==> src/rtl/shift_seq_ctrl_pkg.sv <==
// rtl/shift_seq_ctrl_pkg.sv - shared types and constants for the shift sequencing controller
package shift_seq_ctrl_pkg;

  // Controller states: wait for a word, serialise it, publish the captured word
  typedef enum logic [1:0] {
    IDLE  = 2'd0,
    SHIFT = 2'd1,
    DONE  = 2'd2
  } state_t;

  // Level driven on the serial line when no word is in flight
  localparam logic IDLE_LVL = 1'b1;

endpackage

==> src/rtl/shift_seq_ctrl_if.sv <==
// rtl/shift_seq_ctrl_if.sv - parallel tx/rx handshakes between producer/consumer and controller
interface shift_seq_ctrl_if #(
  parameter int WIDTH = 8
);

  logic [WIDTH-1:0] tx_data;
  logic             tx_valid;
  logic             tx_ready;
  logic [WIDTH-1:0] rx_data;
  logic             rx_valid;
  logic             rx_ready;

  modport master (
    output tx_data, tx_valid, rx_ready,
    input  tx_ready, rx_data, rx_valid
  );

  modport slave (
    input  tx_data, tx_valid, rx_ready,
    output tx_ready, rx_data, rx_valid
  );

endinterface

==> src/rtl/shift_tick_gen.sv <==
// rtl/shift_tick_gen.sv - bit-period down-counter producing shift ticks
module shift_tick_gen #(
  parameter int DIV_W = 8
) (
  input  logic             clk,
  input  logic             rst_n,
  input  logic             clr,       // controller idle: hold counter at zero
  input  logic             load,      // word accepted: start first bit period
  input  logic [DIV_W-1:0] load_val,  // divider presented at accept
  input  logic             en,        // controller shifting
  input  logic [DIV_W-1:0] reload,    // divider frozen for the current word
  input  logic             stop,      // current tick is the last of the word
  output logic             tick,
  output logic             strobe     // registered copy of tick, aligned with it
);

  logic [DIV_W-1:0] cnt;

  assign tick = en && (cnt == '0);

  // Count down to zero, reload on each tick; never wraps since zero always reloads
  always_ff @(posedge clk or negedge rst_n) begin
    if (!rst_n) begin
      cnt <= '0;
    end else if (load) begin
      cnt <= load_val;
    end else if (clr) begin
      cnt <= '0;
    end else if (en) begin
      cnt <= tick ? reload : cnt - DIV_W'(1);
    end
  end

  // Predict next cycle's tick so the strobe is a flop yet lines up with the tick cycle
  always_ff @(posedge clk or negedge rst_n) begin
    if (!rst_n) begin
      strobe <= 1'b0;
    end else if (load) begin
      strobe <= (load_val == '0);
    end else if (en) begin
      strobe <= tick ? (!stop && (reload == '0)) : (cnt == DIV_W'(1));
    end else begin
      strobe <= 1'b0;
    end
  end

endmodule

==> src/rtl/shift_seq_ctrl.sv <==
// rtl/shift_seq_ctrl.sv - load/shift/capture sequencing for the serial shift register
module shift_seq_ctrl
  import shift_seq_ctrl_pkg::*;
#(
  parameter int WIDTH     = 8,
  parameter int DIV_W     = 8,
  parameter bit LSB_FIRST = 1'b0
) (
  input  logic             clk,
  input  logic             rst_n,
  shift_seq_ctrl_if.slave  bus,
  input  logic [DIV_W-1:0] div,
  output logic             ser_out,
  input  logic             ser_in,
  output logic             shift_en,
  output logic             busy,
  output logic             overrun
);

  localparam int CNT_W = $clog2(WIDTH);
  localparam logic [CNT_W-1:0] LAST_BIT = CNT_W'(WIDTH - 1);

  state_t           state;
  logic [WIDTH-1:0] shreg;
  logic [WIDTH-1:0] shreg_next;
  logic [CNT_W-1:0] bit_cnt;
  logic [DIV_W-1:0] div_q;
  logic             tick;
  logic             accept;
  logic             last;

  assign bus.tx_ready = (state == IDLE);
  assign busy         = (state != IDLE);
  assign accept       = (state == IDLE) && bus.tx_valid;
  assign last         = tick && (bit_cnt == LAST_BIT);
  assign ser_out      = (state == IDLE) ? IDLE_LVL
                      : (LSB_FIRST ? shreg[0] : shreg[WIDTH-1]);
  assign shreg_next   = LSB_FIRST ? {ser_in, shreg[WIDTH-1:1]}
                                  : {shreg[WIDTH-2:0], ser_in};

  shift_tick_gen #(
    .DIV_W (DIV_W)
  ) u_tick (
    .clk      (clk),
    .rst_n    (rst_n),
    .clr      (state == IDLE),
    .load     (accept),
    .load_val (div),
    .en       (state == SHIFT),
    .reload   (div_q),
    .stop     (last),
    .tick     (tick),
    .strobe   (shift_en)
  );

  // Sequencer: load on accept, shift per tick, publish in DONE with overrun detection
  always_ff @(posedge clk or negedge rst_n) begin
    if (!rst_n) begin
      state        <= IDLE;
      shreg        <= '0;
      bit_cnt      <= '0;
      div_q        <= '0;
      bus.rx_data  <= '0;
      bus.rx_valid <= 1'b0;
      overrun      <= 1'b0;
    end else begin
      overrun <= 1'b0;
      case (state)
        IDLE: begin
          if (accept) begin
            shreg   <= bus.tx_data;
            div_q   <= div;
            bit_cnt <= '0;
            state   <= SHIFT;
          end
        end
        SHIFT: begin
          if (tick) begin
            shreg   <= shreg_next;
            bit_cnt <= bit_cnt + CNT_W'(1);
            if (last) begin
              state <= DONE;
            end
          end
        end
        DONE: begin
          bus.rx_data <= shreg;
          state       <= IDLE;
        end
        default: state <= IDLE;
      endcase

      // A word published in DONE wins over a same-cycle consume
      if (state == DONE) begin
        bus.rx_valid <= 1'b1;
        overrun      <= bus.rx_valid && !bus.rx_ready;
      end else if (bus.rx_valid && bus.rx_ready) begin
        bus.rx_valid <= 1'b0;
      end
    end
  end

endmodule

==> src/flat_wrapper.sv <==
// flat-port wrapper written by rule: the top's interface ports become plain ports
module shift_seq_ctrl_flat import shift_seq_ctrl_pkg::*;
#(
  parameter int WIDTH     = 8,
  parameter int DIV_W     = 8,
  parameter bit LSB_FIRST = 1'b0
)
  (clk, rst_n, div, ser_out, ser_in, shift_en, busy, overrun, bus_tx_data, bus_tx_valid, bus_rx_ready, bus_tx_ready, bus_rx_data, bus_rx_valid);
  shift_seq_ctrl_if #(.WIDTH(WIDTH)) bus_i ();
  input  logic clk;
  input  logic rst_n;
  input  logic [DIV_W-1:0] div;
  output logic ser_out;
  input  logic ser_in;
  output logic shift_en;
  output logic busy;
  output logic overrun;
  input wire logic [$bits(bus_i.tx_data)-1:0] bus_tx_data;
  input wire logic [$bits(bus_i.tx_valid)-1:0] bus_tx_valid;
  input wire logic [$bits(bus_i.rx_ready)-1:0] bus_rx_ready;
  output wire logic [$bits(bus_i.tx_ready)-1:0] bus_tx_ready;
  output wire logic [$bits(bus_i.rx_data)-1:0] bus_rx_data;
  output wire logic [$bits(bus_i.rx_valid)-1:0] bus_rx_valid;
  assign bus_i.tx_data = bus_tx_data;
  assign bus_i.tx_valid = bus_tx_valid;
  assign bus_i.rx_ready = bus_rx_ready;
  assign bus_tx_ready = bus_i.tx_ready;
  assign bus_rx_data = bus_i.rx_data;
  assign bus_rx_valid = bus_i.rx_valid;
  shift_seq_ctrl #(.WIDTH(WIDTH), .DIV_W(DIV_W), .LSB_FIRST(LSB_FIRST)) u_core (.clk(clk), .rst_n(rst_n), .bus(bus_i), .div(div), .ser_out(ser_out), .ser_in(ser_in), .shift_en(shift_en), .busy(busy), .overrun(overrun));
endmodule
==> config.mk <==
export PLATFORM = ihp-sg13g2
export DESIGN_NAME = shift_seq_ctrl_flat
export DESIGN_NICKNAME = d
export VERILOG_FILES = /design/src/rtl/shift_seq_ctrl_pkg.sv /design/src/rtl/shift_seq_ctrl_if.sv /design/src/rtl/shift_tick_gen.sv /design/src/rtl/shift_seq_ctrl.sv /design/src/flat_wrapper.sv
export SDC_FILE = /design/constraint.sdc
export NUM_CORES = 1
export LEC_CHECK = 0
export ABC_AREA = 1
export BUFFER_PORTS_ARGS = -buffer_cell sg13g2_buf_2
export CORE_ASPECT_RATIO = 1.4
export CORE_MARGIN = 22
export CORE_UTILIZATION = 50
export DETAILED_ROUTE_END_ITERATION = 6
export PLACE_DENSITY = 0.75
export SYNTH_ARGS = -nofsm -noshare
export SYNTH_HDL_FRONTEND = slang
export SYNTH_SLANG_ARGS = --single-unit
==> constraint.sdc <==
create_clock -name clk -period 1.25 [get_ports clk]
set_clock_uncertainty 0.05 [all_clocks]
set_input_delay 0.1875 -clock clk [delete_from_list [all_inputs] [get_ports clk]]
set_output_delay 0.1875 -clock clk [all_outputs]
set_load 0.05 [all_outputs]
==> ihp-sg13g2_excerpts/config.mk <==
# Some lines of ihp-sg13g2/config.mk
# A value set with ?= is a default, which the design's own settings replace.
export DONT_USE_CELLS += \
sg13g2_lgcp_1 \
sg13g2_sighold \
sg13g2_slgcp_1 \
sg13g2_dfrbp_2
export IO_PLACER_V ?= Metal2
export IO_PLACER_H ?= Metal3
export MIN_ROUTING_LAYER    ?= Metal2
export MAX_ROUTING_LAYER    ?= Metal5
==> ihp-sg13g2_excerpts/tech.lef <==
# Some lines of ihp-sg13g2/lef/sg13g2_tech.lef
LAYER Metal2
  TYPE ROUTING ;
  DIRECTION VERTICAL ;
  PITCH 0.48 ;
  WIDTH 0.20 ;
END Metal2
LAYER Metal3
  TYPE ROUTING ;
  DIRECTION HORIZONTAL ;
  PITCH 0.42 ;
  WIDTH 0.20 ;
END Metal3
LAYER Metal4
  TYPE ROUTING ;
  DIRECTION VERTICAL ;
  PITCH 0.48 ;
  WIDTH 0.20 ;
END Metal4
LAYER Metal5
  TYPE ROUTING ;
  DIRECTION HORIZONTAL ;
  PITCH 0.42 ;
  WIDTH 0.20 ;
END Metal5
# Some lines of ihp-sg13g2/lef/sg13g2_stdcell.lef
SITE CoreSite
  CLASS CORE ;
  SIZE 0.48 BY 3.78 ;
END CoreSite
==> ihp-sg13g2_excerpts/setRC.tcl <==
# Some lines of ihp-sg13g2/setRC.tcl
# kohm/um and pF/um, for estimates until the routed wires are extracted.
set_layer_rc -layer Metal2 -resistance 2.53519E-03 -capacitance 1.69121E-04
set_layer_rc -layer Metal3 -resistance 1.54329E-03 -capacitance 1.82832E-04
set_layer_rc -layer Metal4 -resistance 6.31424E-04 -capacitance 1.66454E-04
set_layer_rc -layer Metal5 -resistance 6.84051E-04 -capacitance 8.57431E-05
set_wire_rc -signal -resistance 2.07259E-03 -capacitance 1.73072E-04
set_wire_rc -clock -resistance 2.48603E-03 -capacitance 1.44812E-04
==> ihp-sg13g2_excerpts/cells.lib <==
/* Parts of the Liberty data used for synthesis and timing (excerpt, values as in the source). It
   holds, for a selection of cell families, the type with the most total area after synthesis (run
   1). Some cells of the worst setup path after layout (run 1) are included. Some of that path's
   arcs have their delay table, in full. The other tables are samples, cut to their first index
   points. Other cells, attributes and tables are omitted. */
/* ihp-sg13g2/lib/sg13g2_stdcell_typ_1p20V_25C.lib */
library (sg13g2_stdcell_typ_1p20V_25C) {
  delay_model : table_lookup;
  capacitive_load_unit (1,pf);
  leakage_power_unit : "1pW";
  time_unit : "1ns";
  voltage_unit : "1V";
  input_threshold_pct_fall : 50;
  input_threshold_pct_rise : 50;
  nom_temperature : 25;
  nom_voltage : 1.2;
  output_threshold_pct_fall : 50;
  output_threshold_pct_rise : 50;
  slew_lower_threshold_pct_fall : 20;
  slew_lower_threshold_pct_rise : 20;
  slew_upper_threshold_pct_fall : 80;
  slew_upper_threshold_pct_rise : 80;
  operating_conditions (sg13g2_stdcell_typ_1p20V_25C) {
    process : 1;
    temperature : 25;
    voltage : 1.2;
  }
  power_lut_template (POWER_7x7ds1) {
    variable_1 : input_transition_time;
    variable_2 : total_output_net_capacitance;
  }
  lu_table_template (TIMING_DELAY_7x7ds1) {
    variable_1 : input_net_transition;
    variable_2 : total_output_net_capacitance;
  }
  power_lut_template (passive_POWER_7x1ds1) {
    variable_1 : input_transition_time;
  }
  cell (sg13g2_buf_2) {
    area : 9.072;
    pin (X) {
      direction : "output";
      function : "A";
      timing () {
        related_pin : "A";
        timing_sense : positive_unate;
        timing_type : combinational;
        cell_fall (TIMING_DELAY_7x7ds1) {
          index_1 ("0.0186, 0.0966, 0.174, 0.3294, 0.6408, 1.263, 2.5074");
          index_2 ("0.001, 0.0468, 0.078, 0.1296, 0.216, 0.36, 0.6");
          values ( \
            "0.0610477, 0.122568, 0.157706, 0.215185, 0.311077, 0.470558, 0.736255", \
            "0.0973287, 0.160149, 0.195372, 0.252816, 0.348678, 0.508213, 0.773823", \
            "0.121182, 0.185907, 0.221283, 0.278717, 0.374545, 0.533945, 0.799671", \
            "0.154834, 0.224317, 0.259635, 0.317004, 0.4127, 0.572011, 0.837483", \
            "0.200369, 0.278554, 0.314848, 0.371552, 0.466412, 0.625818, 0.890958", \
            "0.25536, 0.348347, 0.386094, 0.442896, 0.537948, 0.696205, 0.961124", \
            "0.323575, 0.436744, 0.478766, 0.539276, 0.635419, 0.794093, 1.05872" \
          );
        }
      }
    }
    pin (A) {
      direction : "input";
      capacitance : 0.00261926;
      rise_capacitance : 0.002663;
      fall_capacitance : 0.00257552;
    }
  }
  cell (sg13g2_dfrbpq_1) {
    area : 48.9888;
    cell_leakage_power : 510.516;
    pin (Q) {
      direction : "output";
      function : "IQ";
      timing () {
        related_pin : "CLK";
        timing_sense : non_unate;
        timing_type : rising_edge;
        cell_rise (TIMING_DELAY_7x7ds1) {
          index_1 ("0.0186, 0.0966, 0.174, 0.3294, 0.6408, 1.263, 2.5074");
          index_2 ("0.001, 0.0234, 0.039, 0.0648, 0.108, 0.18, 0.3");
          values ( \
            "0.156312, 0.221556, 0.264872, 0.336742, 0.456284, 0.655461, 0.98727", \
            "0.193883, 0.259702, 0.303134, 0.374646, 0.494267, 0.693571, 1.02603", \
            "0.219552, 0.28525, 0.328671, 0.400172, 0.519756, 0.718981, 1.05283", \
            "0.258003, 0.323679, 0.367198, 0.438686, 0.558207, 0.75734, 1.0894", \
            "0.313349, 0.378983, 0.422406, 0.494019, 0.613563, 0.812697, 1.14462", \
            "0.389671, 0.455303, 0.498808, 0.570266, 0.689911, 0.889149, 1.22102", \
            "0.492522, 0.55849, 0.601935, 0.673454, 0.793027, 0.992345, 1.32417" \
          );
        }
      }
    }
    pin (CLK) {
      direction : "input";
      capacitance : 0.00276968;
      rise_capacitance : 0.00296935;
      fall_capacitance : 0.00253673;
      internal_power () {
        rise_power (passive_POWER_7x1ds1) {
          index_1 ("0.0186, 0.0966");
          values ( \
            "0.0110468, 0.0106605" \
          );
        }
      }
    }
    pin (D) {
      direction : "input";
      capacitance : 0.00141962;
      rise_capacitance : 0.00140953;
      fall_capacitance : 0.00142972;
    }
    pin (RESET_B) {
      direction : "input";
      capacitance : 0.00508666;
      rise_capacitance : 0.00509659;
      fall_capacitance : 0.00507838;
    }
    ff (IQ,IQN) {
      clear : "RESET_B'";
      clocked_on : "CLK";
      next_state : "D";
    }
  }
  cell (sg13g2_nand2_1) {
    area : 7.2576;
    cell_leakage_power : 81.2456;
    pin (Y) {
      direction : "output";
      function : "!(A*B)";
      internal_power () {
        related_pin : "B";
        rise_power (POWER_7x7ds1) {
          index_1 ("0.0186, 0.0966, 0.174");
          index_2 ("0.001, 0.0234, 0.039");
          values ( \
            "0.00191815, 0.00206323, 0.00203896", \
            "0.00176814, 0.00192937, 0.00193448", \
            "0.00188254, 0.00186873, 0.00190522" \
          );
        }
      }
    }
    pin (A) {
      direction : "input";
      capacitance : 0.00288593;
      rise_capacitance : 0.00292764;
      fall_capacitance : 0.00284422;
    }
    pin (B) {
      direction : "input";
      capacitance : 0.00297812;
      rise_capacitance : 0.00309603;
      fall_capacitance : 0.0028602;
    }
  }
  cell (sg13g2_o21ai_1) {
    area : 9.072;
    cell_leakage_power : 126.64;
    pin (Y) {
      direction : "output";
      function : "!((A1+A2)*B1)";
    }
    pin (A1) {
      direction : "input";
      capacitance : 0.00337155;
      rise_capacitance : 0.00346418;
      fall_capacitance : 0.00327892;
    }
    pin (A2) {
      direction : "input";
      capacitance : 0.0033406;
      rise_capacitance : 0.00352754;
      fall_capacitance : 0.00315366;
    }
    pin (B1) {
      direction : "input";
      capacitance : 0.00320963;
      rise_capacitance : 0.00329962;
      fall_capacitance : 0.00311964;
    }
  }
}
# After elaboration in Yosys (flattened, before gate mapping)

Cells that the tools add are included.

Flip-flop bits (word level): 40
Bits of input ports: 21
Output and inout bits: 14
Logic and storage cells: 58

Add/subtract/negate cells: 2
Equal/unequal tests: 7
Multiplexer cells: 21
Reduce and logical (&&, ||, !) cells: 19

Operators with widths:

| operator                                            | count |
|---|---|
| 2-to-1 mux 8 bit                                    | 6 |
| logical NOT 8 bit                                   | 3 |
| case mux 8 bit (2 select lines)                     | 1 |
| equality test 8 x 1 -> 1 bit, second input constant | 1 |
| subtractor 8 x 1 -> 8 bit, second input constant    | 1 |
| 2-to-1 mux 1 bit                                    | 7 |
| logical AND 1 bit                                   | 6 |
| 2-to-1 mux 2 bit                                    | 3 |
| 2-to-1 mux 3 bit                                    | 2 |
| != test 2 x 1 -> 1 bit, second input constant       | 3 |
| case mux 3 bit (2 select lines)                     | 1 |
| AND reduction 3 bit                                 | 2 |
| nonzero test 2 bit                                  | 3 |
| case mux 2 bit (2 select lines)                     | 1 |
| adder 3 x 1 -> 3 bit, second input constant         | 1 |
| equality test 3 bit, second input constant          | 1 |
| nonzero test 3 bit                                  | 1 |
| equality test 2 x 1 -> 1 bit, second input constant | 1 |
| equality test 2 bit, second input constant          | 1 |
| logical NOT 1 bit                                   | 2 |
| logical NOT 2 bit                                   | 1 |
| AND reduction 2 bit                                 | 1 |

# Depth between registers and ports, before layout

Gate-level depths: netlist (run 1).

Depth in word-level cells: 8
Mapped depth: 8
Gate-level depth less buffers: 8

# Modules after synthesis

From an unflattened synthesis (run 1), not the netlist that was laid out.

Cell total of the unflattened synthesis: 251
Area, all modules: 3893.6 sq um

Modules (own cells, without submodules):

| module         | instances | cells an instance | area an instance (sq um) | seq. area each (sq um) |
|---|---|---|---|---|
| shift_seq_ctrl | 1         | 147               | 2609.1                   | 1518.7 |
| shift_tick_gen | 1         | 104               | 1284.5                   | 440.9 |

# Worst setup path after synthesis (run 1)

No wires, ideal clock.

Path type: register -> output
Start: register u_core.state[1]
End: output port ser_out
Arrival: 1296 ps
Data required time: 1013 ps
Slack: -283 ps
Cell stages (with the launch flop): 4
Cells stage by stage: dfrbpq_1 -> nor2_1 -> inv_1 -> nand2_1

Cells in the longest elaborated chain, start to end: 2

RTL lines:

| element                  | line                 | source |
|---|---|---|
| start: declaration       | shift_seq_ctrl.sv:23 | `state_t state;` |
| start signal: assignment | shift_seq_ctrl.sv:59 | `state <= IDLE;` |
| start signal: assignment | shift_seq_ctrl.sv:74 | `state <= SHIFT;` |
| start signal: assignment | shift_seq_ctrl.sv:82 | `state <= DONE;` |
| logical NOT 2 bit        | -                    |  |
| net bus_tx_ready         | flat_wrapper.sv:21   | `output wire logic [$bits(bus_i.tx_ready)-1:0] bus_tx_ready;` |
| 2-to-1 mux 1 bit         | shift_seq_ctrl.sv:36 | `assign ser_out = (state == IDLE) ? IDLE_LVL` |
| end: declaration         | flat_wrapper.sv:13   | `output logic ser_out;` |

The timed path passes the listed nets, and every way through them passes these cells.

# Final worst setup path (run 1)

Start: register u_core.state[1]
End: output port ser_out

Cells in the longest elaborated chain, start to end: 2

RTL lines:

| element           | line |
|---|---|
| logical NOT 2 bit | shift_seq_ctrl.sv:36 |
| 2-to-1 mux 1 bit  | shift_seq_ctrl.sv:36 |

Every way passes these cells.

# Use of the excerpt's cells after synthesis (run 1)

Cells by type:

| cell type                     | count | total area (sq um) |
|---|---|---|
| dfrbpq_1                      | 40    | 1959.6 |
| nand2_1                       | 50    | 362.9 |
| o21ai_1                       | 40    | 362.9 |
| buf_2                         | 2     | 18.1 |
| types not in the excerpt (19) | 99    | 818.2 |
| all cells                     | 231   | 3521.6 |

# Worst setup path after layout (run 1), arc by arc

With extracted wires. A load is pins plus wire; the timer also models wire resistance, so a delay can differ from the table's value at that load.

Path type: register -> output
Launch clock arrival: 0.2207 ns

Arcs:

| cell type | arc      | edge in and out | wire delay to the input (ns) | input transition (ns) | load (pF) | cell delay (ns) | output arrival (ns) |
|---|---|---|---|---|---|---|---|
| dfrbpq_1  | CLK -> Q | rise -> rise    | 0.0000                       | 0.0406                | 0.0290    | 0.2476          | 0.4683 |
| nor2_2    | B -> Y   | rise -> fall    | 0.0003                       | 0.1232                | 0.0080    | 0.0588          | 0.5274 |
| buf_2     | A -> X   | fall -> fall    | 0.0000                       | 0.0378                | 0.0310    | 0.1103          | 0.6377 |
| inv_2     | A -> Y   | fall -> rise    | 0.0002                       | 0.0594                | 0.0332    | 0.0824          | 0.7202 |
| nand2_1   | A -> Y   | rise -> fall    | 0.0004                       | 0.0800                | 0.0030    | 0.0576          | 0.7782 |
| buf_2     | A -> X   | fall -> fall    | 0.0000                       | 0.0402                | 0.0527    | 0.1391          | 0.9174 |

Arrival: 0.9181 ns
Data required time: 1.0125 ns
Slack: 0.0944 ns

==> results of run 1 <==
[kinds of logic after synthesis]
family | synth area share [%]
muxes | 0.515
xor gates and xnor gates | 0.824
AOI/OAI and AO/OA | 15.4
and+or+nand+nor | 20.8
DFF | 55.6
buffers and inverters | 6.85
[power groups by stage]
stage	sequential, mW	combinational (mW)	clock (mW)
floorplan	1.68	0.00164	0
global placement	1.68	0.0514	0
detailed placement	1.68	0.0521	0
CTS	1.66	0.0524	0.555
global route	1.66	0.0563	0.607
finish	1.66	0.0515	0.537
[through the flow]
step | worst slack [ns] | total power, mW
6_report | 0.0944 | 2.25
5_1_grt | 0.00457 | 2.32
3_5_place_dp | 0.0947 | 1.73
4_1_cts | 0.0265 | 2.27
3_3_place_gp | 0.138 | 1.73
2_1_floorplan | 0.0887 | 1.68
[registers in the layout, indices dropped and copies added, names as in the netlist]
name and count:
u_core.bus.rx_data 8, u_core.div_q 8, u_core.shreg 8, u_core.u_tick.cnt 8, u_core.bit_cnt 3, u_core.state 2, u_core.bus.rx_valid 1, u_core.overrun 1
u_core.u_tick.strobe 1
[cells in the mapped netlist (2+ instances only)]
cell,number,area (um^2)
buf_2,2,18.1
o21ai_1,40,363
inv_1,30,163
nand2_1,50,363
a22oi_1,3,32.5
nand3_1,10,90.7
nor3_1,3,27.2
nor2_1,16,116
nor2b_1,2,18.1
dfrbpq_1,40,1960
nor3_2,2,32.7
buf_1,4,29.0
nor4_1,2,21.8
xnor2_1,2,29.0
a21oi_1,16,145
nand4_1,2,21.8
[layer usage]
metal / vias up / global-route usage, %
Metal5: - / 0
Metal1: 906 / -
Metal3: 35 / 8.68
Metal4: 0 / 0
Metal2: 739 / 15.5
[critical path, cell delays in order, from the launching register on]
cell      delay, ns
dfrbpq_1       0.25
nor2_2         0.06
buf_2          0.11
inv_2          0.08
nand2_1        0.06
buf_2          0.14
[worst max-delay path by stage]
stage,to,cells after the start,slack (ns),start
2_1_floorplan,u_core.shreg[1],6,0.09,u_core.state[1]
3_3_place_gp,u_core.u_tick.cnt[0],7,0.14,u_core.state[1]
3_5_place_dp,u_core.u_tick.cnt[2],7,0.09,u_core.state[1]
4_1_cts,ser_out,5,0.03,u_core.state[1]
5_1_grt,u_core.u_tick.cnt[2],7,0.005,u_core.u_tick.cnt[4]
6_report,ser_out,5,0.09,u_core.state[1]
[cell type report]
cell class	instances	share of cell area, %
repair buffers	57	12.1
multi-input cells	153	32.5
flip-flops and latches	40	47.9
clock buffers	9	3.20
inverters	31	4.26
==> flow_summary.toml, run 1 <==
[status]
outcome = "complete, no violations"

[logic_synthesis]
synth-main-ff-cell = "dfrbpq_1"
postSynthCellCount = 231
yosys_register_bits = 40
synthesis.area_per_instance_um2 = 15.2
synth.yosys.seq_area_share_pct = 55.6
netlist_area_um2 = 3520
unique_cell_type_count_in_the_yosys_netlist = 23
syn_nets = 252
yosys_warning_total = 1

[grt]
grt_start_max_net_pins = 9
grt_pass1_vias = 1638
grt_first_pass_wirelength_mm = 10.2
grt_use_total_pct = 5.84
globalRouteOverflowTotal = 0
grt_antenna_before_repair = 0

[detailed_routing]
via_count = 1680
drt-metal2-wl_mm = 3.49
detail_route.vias_per_cell = 5.79
drt-total-wl_mm = 6.42
antenna_left = 0
routedWlPerCell_um = 22.1
metal3RoutedLength_mm = 2.79
routed_wire_length_on_metal4_um = 133
drt_first_iter_violations = 136
top_layer = "Metal4"
drt_first_pass_iters = 6
residual_drc_count = 0

[power_and_ir_drop]
ir_worst_vdd_mv = 5.22
p_clk_share_pct = 23.9
p_switching_mw = 0.302
sequential_share_of_power_pct = 73.8
power.leakage_nw = 195
power_switching_share_pct = 13.5
power_frac_comb_pct = 2.3
powerDensity_nw_per_um2 = 550
internal-power_mw = 1.94

[finish]
share_of_layout_cells_above_drive_strength_1_pct = 18.6
diodes = 0
mostFrequentLayoutCell = "nand2_1"
fin_nets = 313
multi_input_comb_area_um2 = 1330
most-common-layout-cells = "50 x nand2_1, 40 x o21ai_1, 40 x dfrbpq_1"
layoutNonFillerInstCount = 290
final_cell_area_um2 = 4090
filler_cell_count = 396
seq_area_um2 = 1960
final_core_util_pct = 58.9
area.growth.synth_to_final_pct = 16.1

[floorplanning]
die_area_um2 = 16500
std_cell_rows = 26
initial_core_util_pct = 50.8
die_width_um = 115
nWellTaps = 0
die_height_um = 143
boundaryPins = 35
placeable_core_region_um2 = 6930

[clock_network]
clock_latency_ns = 0.22
clk_pin_slew_worst_paths_ns = 0.04
clock_tree.htree_level_count = 3
clock_tree.buffer_depth = 2
cts.hold.buffers_added = 0
cts_buffers = 9
cts-resized-gates = 0
numClockSinks = 40
clock-root-buffer = "buf_4"
cts_post_setup_buffers_inserted = 0
tritoncts_clock_tree = "built"

[timing]
layout_worst_path_cycle_share_pct = 92.4
final.hold.worst_slack_ns = 0.0427
finalWorstPathRequiredPeriod_ns = 1.16
worst_slew_pin_slew_ns = 0.230
setup_viol_count_final = 0
setup_total_negative_slack_ns = 0
drv_fanout = 0
report.final.hold_viol_count = 0
max_freq_mhz = 865
rsz_0062_raised_after_global_routing = "no"
timing.max_slew.rel_slack_pct = 90.8
timing.final.max_slew_violations = 0

[worst_setup_path]
worstPathRequired_ns = 1.01
cp_max_fo = 6
r2r_slack_ns = 0.10
logic_depth_of_the_worst_register_to_register_path = 7
r2r-start = "u_core.u_tick.cnt[4]"
crit_arrival_ns = 0.92
critPathLaunchType = "register"
worstReg2RegEnd = "u_core.u_tick.cnt[2]"
criticalPathCategory = "reg -> out"
critical_path.endpoint_type = "output pin"

[place]
cell_total_after_placement = 281
port-buffer-count = 34
finalWeightedCongestion = 0.499
detailed_place_hpwl_mm = 5.09
detailed_place.area_um2 = 3950

[hold_path]
timing.hold.worst.class = "in -> reg"
min_to = "u_core.overrun"
hold_path.startpoint = "bus_rx_ready"
worst_hold_path.num_cells = 2

[run]
maxCapViolCount = 0
Note: power is estimated with default switching activity, not from simulation.
==> run 2, diff against run 1 <==
- CORE_ASPECT_RATIO: 1.4 -> not set
- GPL_TIMING_DRIVEN: not set -> 0
==> run 2 against run 1 <==
Compared with the run above:
- sequential power about the same
- setup slack worse by 0.010 ns
- clock-buffer cell count unchanged
- sequential cell count unchanged
- critical path type is now reg -> reg
==> flow_summary.toml, run 2 (synthesis gave the netlist of run 1 again) <==
[status]
outcome = "complete, no violations"

[detailed_routing]
metal3RoutedLength_mm = 2.80
routed_wire_length_on_metal4_um = 358
drt-metal2-wl_mm = 3.87
via_count = 1746
residual_drc_count = 0
detail_route.vias_per_cell = 5.90
antenna_left = 0
routedWlPerCell_um = 23.9
drt_first_iter_violations = 74
drt_first_pass_iters = 4
drt-total-wl_mm = 7.06

[worst_setup_path]
logic_depth_of_the_worst_register_to_register_path = 8
timing.critical_path.slowest_cell_delay_ns = 0.21
crit_path_top_delay_cell = "dfrbpq_2"
critical_path.most_common_cell = "nor3_2"
critical_path.endpoint_type = "register"
criticalPathCategory = "reg -> reg"
cp_max_fo = 8
worstPathRequired_ns = 1.29
timing.critical_path.depth = 8
critPathLaunchType = "register"
critical_path.n_buffers_inverters = 4
family_of_cells_with_the_greatest_summed_delay_on_the_critical_path = "buffers and inverters"
crit_arrival_ns = 1.21
crit_path_cell_trace = "nor3_2 -> inv_2 -> nor3_2 -> nor2_2 -> buf_4 -> buf_8 -> buf_2 -> o21ai_1"

[grt]
grt_use_total_pct = 6.40
grt_first_pass_wirelength_mm = 11.2
gr-max-usage-layer = "Metal2"
grt_pass1_vias = 1755
global_route_metal3_usage_pct = 9.38
metal4_usage_pct = 0
groute.layer.metal2.usage_pct = 17.2
grt_start_max_net_pins = 9
globalRouteOverflowTotal = 0
grt_antenna_before_repair = 0

[finish]
share_of_layout_cells_above_drive_strength_1_pct = 22.6
area.growth.synth_to_final_pct = 18.3
most-common-layout-cells = "49 x nand2_1, 41 x buf_2, 40 x o21ai_1"
mostFrequentLayoutCell = "nand2_1"
final_core_util_pct = 60.0
diodes = 0
fin_nets = 319

[floorplanning]
die_area_um2 = 16400
placeable_core_region_um2 = 6950
boundaryPins = 35
std_cell_rows = 22
die_width_um = 128
initial_core_util_pct = 50.7
die_height_um = 128
nWellTaps = 0

[timing]
setup_ws_ns = 0.0841
final.hold.worst_slack_ns = 0.0562
max_freq_mhz = 858
rsz_0062_raised_after_global_routing = "no"
timing.max_slew.rel_slack_pct = 90.6
setup_total_negative_slack_ns = 0
layout_worst_path_cycle_share_pct = 93.3
setup_viol_count_final = 0
report.final.hold_viol_count = 0
timing.final.max_slew_violations = 0
drv_fanout = 0
finalWorstPathRequiredPeriod_ns = 1.17
worst_slew_pin_slew_ns = 0.235

[power_and_ir_drop]
power.leakage_nw = 195
ir_worst_vdd_mv = 4.52
powerDensity_nw_per_um2 = 539
total_power_mw = 2.25

[clock_network]
numClockSinks = 40
clock-root-buffer = "buf_4"
clock_latency_ns = 0.23
cts.hold.buffers_added = 0
clk_pin_slew_worst_paths_ns = 0.04
clock_tree.htree_level_count = 3
cts_buffers = 9
tritoncts_clock_tree = "built"
clock_tree.buffer_depth = 2

[place]
place_ws_ns = -0.381
finalWeightedCongestion = 0.484
detailed_place_hpwl_mm = 5.39
port-buffer-count = 34

[run]
maxCapViolCount = 0

[hold_path]
timing.hold.worst.class = "in -> reg"
worst_hold_path.num_cells = 2
## run 2: metrics by stage
| step | std cells | cell area, um^2 |
|---|---|---|
| final | 296 | 4170 |
| after global routing | 296 | 4170 |
| after CTS | 294 | 4140 |
| after detailed placement | 281 | 3950 |
| after global placement | 265 | 3840 |
| after floorplan | 231 | 3530 |
## run 2: what timing repair did
action                                  in CTS  in global routing
gates cloned                                 0                  0
endpoints found under the setup margin      21                  9
gates resized for setup                      7                  8
setup buffers                                4                  2
pin swaps                                    3                  8
## run 2: layout make-up
cell class                      count  area [um^2]
Multi-Input combinational cell    153         1340
Timing Repair Buffer               56          484
Buffer                              7         70.8
Clock buffer                        9          131
Sequential cell                    40         1970
Inverter                           31          176
Fill cell                         375         2780
## run 2: worst paths after layout
kind,slack (ns),end,startpoint
max,0.08,u_core.shreg[7],u_core.u_tick.cnt[0]
max reg2reg,0.08,u_core.shreg[7],u_core.u_tick.cnt[0]
max in group asynchronous,0.62,u_core.bus.rx_data[7],rst_n
min in group asynchronous,0.36,u_core.u_tick.cnt[5],rst_n
min,0.06,u_core.overrun,bus_rx_ready
min reg2reg,0.24,u_core.bus.rx_data[6],u_core.bus.rx_data[6]
## run 2: worst register-to-register path: cells and delay by family (launching register included)
kind,cells,stage delay [ns]
buf+inv,4,0.35
flops,1,0.21
simple gates,3,0.31
compound gates,1,0.11
## run 2: routing by layer
| layer | vias up | part of all wire (%) |
|---|---|---|
| Metal5 | - | 0.57 |
| Metal4 | 3 | 5.1 |
| Metal3 | 61 | 40 |
| Metal2 | 761 | 55 |
| Metal1 | 921 | - |
## run 2: power by group
part                  switching (mW)  internal (mW)
clock network                  0.273          0.264
registers      0.0000000000000000359           1.66
logic                         0.0293         0.0201
==> run 3, diff against run 2 <==
- PLACE_DENSITY: 0.75 -> 0.74
- RECOVER_POWER: not set -> 100
- SYNTH_HIERARCHICAL: not set -> 1
==> run 3 against run 2 <==
Compared with the run above:
- non-clock buffer count grew 25
- combinational power grew 6.3%
- register-to-register slack lost 0.04 ns
- maximum frequency shrank 3.4%
- hold slack lost 0.012 ns
- critical path type unchanged
- critical endpoint is now u_core/shreg[7]
- largest cell class unchanged
- largest power group unchanged
==> flow_summary.toml, run 3 <==
[power_and_ir_drop]
ir_worst_vdd_mv = 3.61
power.leakage_nw = 208
total_power_mw = 2.26
powerDensity_nw_per_um2 = 476

[logic_synthesis]
top_cell_type_s_share_of_synthesized_area_pct = 50.3
synthesis.area_per_instance_um2 = 15.5
yosys_register_bits = 40
synth-main-ff-cell = "dfrbpq_1"
synth.yosys.seq_area_share_pct = 50.3
netlist_area_um2 = 3890
post_synth_mux_area_share_pct = 3.73
leading_cell_type_by_number_of_instances_after_synthesis = "nand2_1"
synth_comb_area_leader = "simple AND/OR/NAND/NOR gates"
syn_nets = 272
postSynthCellCount = 251
synth-compound-area-share_pct = 10.2
post_synth_and_or_nand_nor_area_fraction_pct = 27.1
synth.area.top_cells = "dfrbpq_1 50%, nand2_1 8.2%, nand2_2 6.4%, o21ai_1 5.6%, inv_1 4.1%"
yosys.area_share.xor_xnor_pct = 0.746
yosys-top-cells-count = "44 x nand2_1, 40 x dfrbpq_1, 29 x inv_1"
yosys_warning_total = 5
unique_cell_type_count_in_the_yosys_netlist = 22
yosysTopAreaCell = "dfrbpq_1"

[grt]
grt_first_pass_wirelength_mm = 11.8
grt_use_total_pct = 6.05
grt_start_max_net_pins = 9
grt_pass1_vias = 1957
grt_antenna_before_repair = 0
globalRouteOverflowTotal = 0

[worst_setup_path]
critical_path.n_buffers_inverters = 7
crit_path_top_delay_cell = "dfrbpq_2"
critical_path.most_common_cell = "nand2_2"
timing.critical_path.slowest_cell_delay_ns = 0.20
criticalPathCategory = "reg -> reg"
critical_path.endpoint_type = "register"
family_of_cells_with_the_greatest_summed_delay_on_the_critical_path = "simple AND/OR/NAND/NOR gates"
critPathLaunchType = "register"
worstPathRequired_ns = 1.31
crit_arrival_ns = 1.26
crit_path_cell_trace = "inv_2 -> nand2_2 -> buf_8 -> inv_8 -> inv_4 -> nor3_2 -> inv_2 -> nor2_2 -> inv_2 -> nand2_2 -> buf_8 -> nand2_2 -> nand2_2"
cp_max_fo = 8

[clock_network]
clock_tree.htree_level_count = 3
cts_buffers = 9
cts.hold.buffers_added = 0
clock_tree.buffer_depth = 2
clock-root-buffer = "buf_4"
clock_latency_ns = 0.22
clk_pin_slew_worst_paths_ns = 0.04
tritoncts_clock_tree = "built"
numClockSinks = 40

[place]
port-buffer-count = 34
detailed_place_hpwl_mm = 5.63
finalWeightedCongestion = 0.503
cell_total_after_placement = 300

[detailed_routing]
antenna_left = 0
residual_drc_count = 0
drt-total-wl_mm = 7.59
via_count = 1922
drt_first_pass_iters = 4
routedWlPerCell_um = 22.3
drt_first_iter_violations = 113
detail_route.vias_per_cell = 5.65

[timing]
drv_fanout = 0
timing.max_slew.rel_slack_pct = 90.4
setup_viol_count_final = 0
max_freq_mhz = 829
finalWorstPathRequiredPeriod_ns = 1.21
layout_worst_path_cycle_share_pct = 96.5
report.final.hold_viol_count = 0
worst_slew_pin_slew_ns = 0.241
timing.final.max_slew_violations = 0
final.hold.worst_slack_ns = 0.0441
rsz_0062_raised_after_global_routing = "yes"

[finish]
layoutNonFillerInstCount = 340
multi_input_comb_area_um2 = 1640
mostFrequentLayoutCell = "buf_1"
diodes = 0
final_core_util_pct = 62.0
fin_nets = 363
share_of_layout_cells_above_drive_strength_1_pct = 27.1
seq_area_um2 = 1960
area.growth.synth_to_final_pct = 21.6
most-common-layout-cells = "51 x buf_1, 42 x nand2_1, 38 x dfrbpq_1"
filler_cell_count = 411

[run]
maxCapViolCount = 0

[status]
outcome = "complete, no violations"

[floorplanning]
die_width_um = 132
placeable_core_region_um2 = 7640
boundaryPins = 35
initial_core_util_pct = 51.0
nWellTaps = 0
std_cell_rows = 23
die_height_um = 132
die_area_um2 = 17500

[hold_path]
timing.hold.worst.class = "in -> reg"
==> run 3: metal layers <==
layer / part of all wire, % / vias up / routed length [um] / GRT usage, %
Metal3: 47 / 19 / 3570 / 10.1
Metal1: - / 1015 / - / -
Metal2: 52 / 888 / 3920 / 14.6
Metal5: 0 / - / 0 / 0
Metal4: 1.3 / 0 / 101 / 0
==> run 3: worst paths after layout <==
kind	start	end	slack, ns	cells past startpoint
max reg2reg	u_core/state[1]	u_core/shreg[7]	0.04	13
min in group asynchronous	rst_n	u_core/shreg[5]	0.31	2
max	u_core/state[1]	u_core/shreg[7]	0.04	13
max in group asynchronous	rst_n	u_core/div_q[0]	0.26	4
min	bus_rx_ready	u_core/overrun	0.04	2
min reg2reg	u_core/bus.rx_data[3]	u_core/bus.rx_data[3]	0.24	2
==> run 3: repair_timing <==
action	CTS	global route
gates resized for setup	16	15
setup endpoints to repair	22	18
setup buffers	10	25
pin swaps	4	14
==> run 3: final cells by class <==
class | instances | share of cell area [%]
inverter | 30 | 4.10
sequential | 40 | 41.5
clock buffer | 9 | 2.76
timing repair buffer | 82 | 14.9
multi-input combinational | 173 | 34.6
buffer | 6 | 2.18
==> run 3: logic make-up (layout without fill, tap and decap cells) <==
| group | count (synthesis) | count (layout) |
|---|---|---|
| simple gates | 120 | 120 |
| xor+xnor | 2 | 2 |
| compound gates | 43 | 43 |
| flops | 40 | 40 |
| mux | 8 | 8 |
| buf+inv | 38 | 127 |
==> run 3: report_power, final <==
group | switching (mW) | internal, mW | total (mW)
Clock | 0.270 | 0.264 | 0.534
Sequential | 0.000529 | 1.67 | 1.67
Combinational | 0.0316 | 0.0209 | 0.0525
Total | 0.302 | 1.95 | 2.26
==> run 3: worst register-to-register path, delay by kind of cell, from the launching register on <==
family	cells	stage delay, ns
buffers and inverters	7	0.39
DFF	1	0.20
and+or+nand+nor	6	0.45
==> run 3: per-stage QoR <==
stage	setup TNS [ns]	setup WS [ns]	cell area, um^2
5_1_grt	-0.354	-0.0378	4740
2_1_floorplan	0	0.0234	3890
3_5_place_dp	-8.36	-0.618	4310
6_report	0	0.0432	4740
3_3_place_gp	-1.52	-0.180	4200
4_1_cts	0	0.00184	4530
